**config.mk**
```make
export PLATFORM = asap7
export DESIGN_NAME = ldc_gate_arbiter
export DESIGN_NICKNAME = d
export VERILOG_FILES = /design/src/rtl/ldc_gate_arbiter.sv
export SDC_FILE = /design/constraint.sdc
export NUM_CORES = 1
export LEC_CHECK = 0
export ABC_AREA = 1
export ABC_CLOCK_PERIOD_IN_PS = 322
export BUFFER_PORTS_ARGS = -buffer_cell BUFx2_ASAP7_75t_R
export CORE_MARGIN = 1
export CORE_UTILIZATION = 40
export CORNER = TC
export DETAILED_ROUTE_END_ITERATION = 8
export PLACE_DENSITY = 0.72
export SLEW_MARGIN = 20
export SYNTH_ARGS = -nofsm -noshare
export SYNTH_HDL_FRONTEND = slang
export SYNTH_SLANG_ARGS = --single-unit
export TNS_END_PERCENT = 1
```
**constraint.sdc**
```tcl
# times in ps, capacitances in fF
create_clock -name C -period 322 [get_ports C]
set_clock_uncertainty 10 [all_clocks]
set_input_delay 32.2 -clock C [delete_from_list [all_inputs] [get_ports C]]
set_output_delay 32.2 -clock C [all_outputs]
set_load 2 [all_outputs]
```
**src/rtl/ldc_gate_arbiter.sv**
```systemverilog
`default_nettype none
// +----------------------------------------------------------------------------+
// | Module   : ldc_gate_arbiter                                                |
// | Purpose  : Round-robin arbiter sequencing D/G/CLR of a shared latch bank.  |
// |            Optional LDC_ARB_PRIO0_EN gives requester 0 fixed priority.     |
// | Revision : 1.0 - initial release                                           |
// +----------------------------------------------------------------------------+
module ldc_gate_arbiter #(
  parameter int NREQ     = 4,
  parameter int WIDTH    = 8,
  parameter int GATE_CYC = 2,
  parameter int GAP_CYC  = 1
) (
  input  logic                    C,
  input  logic                    R_N,
  input  logic [NREQ-1:0]         REQ,
  input  logic [NREQ-1:0]         REQ_CLR,
  input  logic [NREQ*WIDTH-1:0]   DIN,
  output logic [NREQ-1:0]         GNT,
  output logic [NREQ-1:0]         DONE,
  output logic                    BUSY,
  output logic [WIDTH-1:0]        LAT_D,
  output logic                    LAT_G,
  output logic                    LAT_CLR
);

  localparam int C_IW   = (NREQ > 1) ? $clog2(NREQ) : 1;
  localparam int C_MAXC = (GATE_CYC > GAP_CYC) ? GATE_CYC : GAP_CYC;
  localparam int C_CW   = $clog2(C_MAXC) + 1;

  typedef enum logic [1:0] {
    ST_IDLE  = 2'd0,
    ST_SETUP = 2'd1,
    ST_GATE  = 2'd2,
    ST_HOLD  = 2'd3
  } state_t;

  state_t            r_state;
  logic [C_CW-1:0]   r_cnt;
  logic [C_IW-1:0]   r_ptr;
  logic              r_clr;

  logic [C_IW-1:0]   w_win;
  logic              w_any;
  logic              w_prio;
  logic [WIDTH-1:0]  w_din;
  logic [NREQ-1:0]   w_onehot;
  logic [C_IW-1:0]   w_ptr_next;

  // Round-robin search from r_ptr; descending loop lets the nearest requester win.
  always_comb begin
    w_win  = '0;
    w_any  = |REQ;
    w_prio = 1'b0;
    for (int k = NREQ - 1; k >= 0; k--) begin
      if (REQ[(int'(r_ptr) + k) % NREQ]) begin
        w_win = C_IW'((int'(r_ptr) + k) % NREQ);
      end
    end
`ifdef LDC_ARB_PRIO0_EN
    if (REQ[0]) begin
      w_win  = '0;
      w_prio = 1'b1;
    end
`endif
  end

  always_comb begin
    w_din      = DIN[int'(w_win)*WIDTH +: WIDTH];
    w_onehot   = NREQ'(1) << w_win;
    w_ptr_next = (w_win == C_IW'(NREQ - 1)) ? '0 : w_win + 1'b1;
  end

  always_ff @(posedge C) begin
    if (!R_N) begin
      r_state <= ST_IDLE;
      r_cnt   <= '0;
      r_ptr   <= '0;
      r_clr   <= 1'b0;
      GNT     <= '0;
      DONE    <= '0;
      BUSY    <= 1'b0;
      LAT_D   <= '0;
      LAT_G   <= 1'b0;
      LAT_CLR <= 1'b0;
    end else begin
      DONE <= '0;
      case (r_state)
        ST_IDLE: begin
          if (w_any) begin
            r_state <= ST_SETUP;
            GNT     <= w_onehot;
            BUSY    <= 1'b1;
            r_clr   <= REQ_CLR[w_win];
            LAT_D   <= REQ_CLR[w_win] ? '0 : w_din;
            if (!w_prio) begin
              r_ptr <= w_ptr_next;
            end
          end
        end
        ST_SETUP: begin
          r_state <= ST_GATE;
          r_cnt   <= C_CW'(GATE_CYC);
          LAT_G   <= ~r_clr;
          LAT_CLR <= r_clr;
        end
        ST_GATE: begin
          if (r_cnt == C_CW'(1)) begin
            r_state <= ST_HOLD;
            r_cnt   <= C_CW'(GAP_CYC);
            LAT_G   <= 1'b0;
            LAT_CLR <= 1'b0;
            if (GAP_CYC == 1) begin
              DONE <= GNT;
            end
          end else begin
            r_cnt <= r_cnt - 1'b1;
          end
        end
        ST_HOLD: begin
          // DONE is registered, so it is launched one edge before the last HOLD cycle ends.
          if (r_cnt == C_CW'(1)) begin
            r_state <= ST_IDLE;
            GNT     <= '0;
            BUSY    <= 1'b0;
            LAT_D   <= '0;
          end else begin
            r_cnt <= r_cnt - 1'b1;
            if (r_cnt == C_CW'(2)) begin
              DONE <= GNT;
            end
          end
        end
        default: begin
          r_state <= ST_IDLE;
        end
      endcase
    end
  end

endmodule
`default_nettype wire
```
==> metrics.txt <==
outcome=complete, but fails checks; failing checks=setup timing; fraction of registers with async set/reset=0; standard-cell rows=31; commonest non-fill, non-tap cell in the layout=BUFx2; M2 Routed Length=240 µm; sink of the worst hold path=r_cnt[1]; synthesized instance count=259; Min-Delay Path Depth=3; final net count=398; Worst EP required=347 ps; vias=2466; share of cells above drive strength 1=0.431; Initial Util=0.409; leakage=33.5 nW; Post-Syn Area=29.0 µm²; die width=10.5 µm; CP max FO=9; CP endpoint kind=flop; yosys warns=1; Min Hold Slack=15.0 ps; HP Class=input pin to flop; Port-buffer cells=60; Startpoint Class=flop; DRC Markers=0; clk sinks=26; syn_nets=301; core area=71.0 µm²; commonest non-fill, non-tap cells in the layout=64 x BUFx2, 37 x NAND2x1, 36 x INVx1; Worst-Skew Late Latency=51 ps; CTS root buffer=BUFx2; DPL Wire Length=505 µm; Netlist cell types=28; all-layer global routing usage=0.0689; setup ws final=-36.9 ps; M4 WL=40 µm; syn_area_per_cell=0.112 µm²; CP Class=flop to flop; CTS tree=built; Max Clock Freq=2790 MHz; vias in the first global route=2367; Slew Limit Headroom=0.816; Worst R2R Setup Slack=-37 ps; Die Height=10.5 µm; iteration count of the initial detailed-routing pass=2; post-route minimum period=359 ps; measured slew at the worst slew-check pin=58.9 ps; R2R Path Start=r_ptr[0]; RSZ-0062 raised after global routing=yes; die area=111 µm²; Worst EP arrival=384 ps; pin count of the biggest net entering global routing=17; n_diodes=0; clock input transition at the sequential cells of the worst setup and hold paths=43 ps; first-pass GRT wire length=1010 µm; Setup violations, final=14; RePlAce Congestion=0.532; Final Max Slew Viols=0; DP Area=38.0 µm²; Final Hold Fails=0; WL/cell=1.44 µm; Max VDD drop=7.01 mV; CTS Buf Count=3; #FFs+latches synth=26; Worst Hold Launch=R_N; top_reg_cell synth=DFFHQNx1; fin area=38.9 µm²; Via density=5.91; H-tree levels=1; Remaining Overflow, GRT=0; Max-Cap Viols=0; r2r worst-path depth=13; M3 wire length=280 µm; Area Overhead vs Synth=34.2%; Power Total=1.01 mW; highest metal layer with signal wires=M5; final WL=602 µm; Worst R2R End=LAT_D[4]; pwr dens=25800 mW/mm²; sequential-to-total area share from yosys stat=0.261; I/O pin count=61; fin crit share=1.11; ANT nets after route=0; Initial DRC Count=60; TNS Setup=-416 ps; deepest clock path buffer count=2
## per-stage QoR
stage / setup WS [ps] / util / cells
floorplan: -34.8 / - / 259
global placement: -27.1 / 0.535 / 408
detailed placement: -30.8 / 0.535 / 408
CTS: -35.0 / 0.548 / 416
global route: -51.4 / 0.549 / 417
finish: -36.9 / 0.549 / 417
## worst max path at each step
stage | from | end | slack [ps] | cells after the start
after floorplan | r_ptr[0] | LAT_D[0] | -35 | 12
after global placement | r_ptr[0] | LAT_D[3] | -27 | 13
after detailed placement | r_ptr[0] | LAT_D[3] | -31 | 13
after CTS | r_ptr[0] | LAT_D[5] | -35 | 13
after global routing | r_ptr[0] | LAT_D[4] | -51 | 13
final | r_ptr[0] | LAT_D[4] | -37 | 13
## state kept, by name, summed over array words and instances (netlist names), 2 cells and up
register  count
LAT_D         8
DONE          4
r_ptr         2
r_state       2
GNT           4
r_cnt         2
## critical path, cell delays in order, from the launching register on
cell	delay (ps)
DFFHQNx2	83
BUFx6f	32
NAND2x2	15
AOI21x1	14
NOR2x1	21
INVx2	12
AOI21x1	26
NOR2x2	28
OAI21x1	20
NAND3x1	14
AOI21x1	15
BUFx6f	25
NAND2x1	12
AOI21x1	12
## routing by layer
metal,track usage,up-vias
M1,-,1027
M2,0.159,1272
M3,0.129,125
M4,0.0129,42
M5,0.0356,0
M6,0,0
M7,0,-
## cells by family (layout without fill, tap and decap cells)
kind of cell,count (synthesis),in the layout,synth area share
xor+xnor,1,1,0.00603
buf+inv,52,148,0.104
simple gates,104,104,0.339
flops,26,26,0.261
compound gates,76,76,0.289
## report_power, final
part	switching [mW]	internal [mW]
clock network	0.0282	0.0153
logic	0.419	0.357
registers	0.0206	0.166
total	0.468	0.538
## final cells by class
class                           count  area, µm²
Inverter                           41       1.90
Multi-Input combinational cell    181       18.5
Clock buffer                        4      0.335
Tap cell                           62       1.81
Fill cell                         423       32.0
Timing Repair Buffer              103       8.76
Sequential cell                    26       7.60
## cells in the mapped netlist, types with 2 or more instances
cell type / number / area, µm²
OA21x2: 22 / 2.25
OAI21x1: 24 / 2.80
NAND3x1: 3 / 0.481
BUFx3: 3 / 0.262
AO22x1: 2 / 0.262
NAND2x1: 39 / 3.41
BUFx2: 5 / 0.365
INVx3: 2 / 0.146
OR3x1: 3 / 0.262
INVx1: 37 / 1.62
AND3x1: 20 / 1.75
NOR2x2: 4 / 0.583
AND2x2: 8 / 0.700
INVx2: 2 / 0.117
NAND2x2: 3 / 0.437
AOI21x1: 18 / 2.10
DFFHQNx1: 26 / 7.58
NOR2x1: 21 / 1.84
AO21x1: 8 / 0.700
## timing repair
item,CTS,global route
pin swaps,6,2
endpoints found under the setup margin,14,14
hold buffers,1,0
setup buffers,3,1
resized for setup,3,0
cloned,0,0
hold endpoints to repair,8,0
Power figures use the tool's default switching activity.
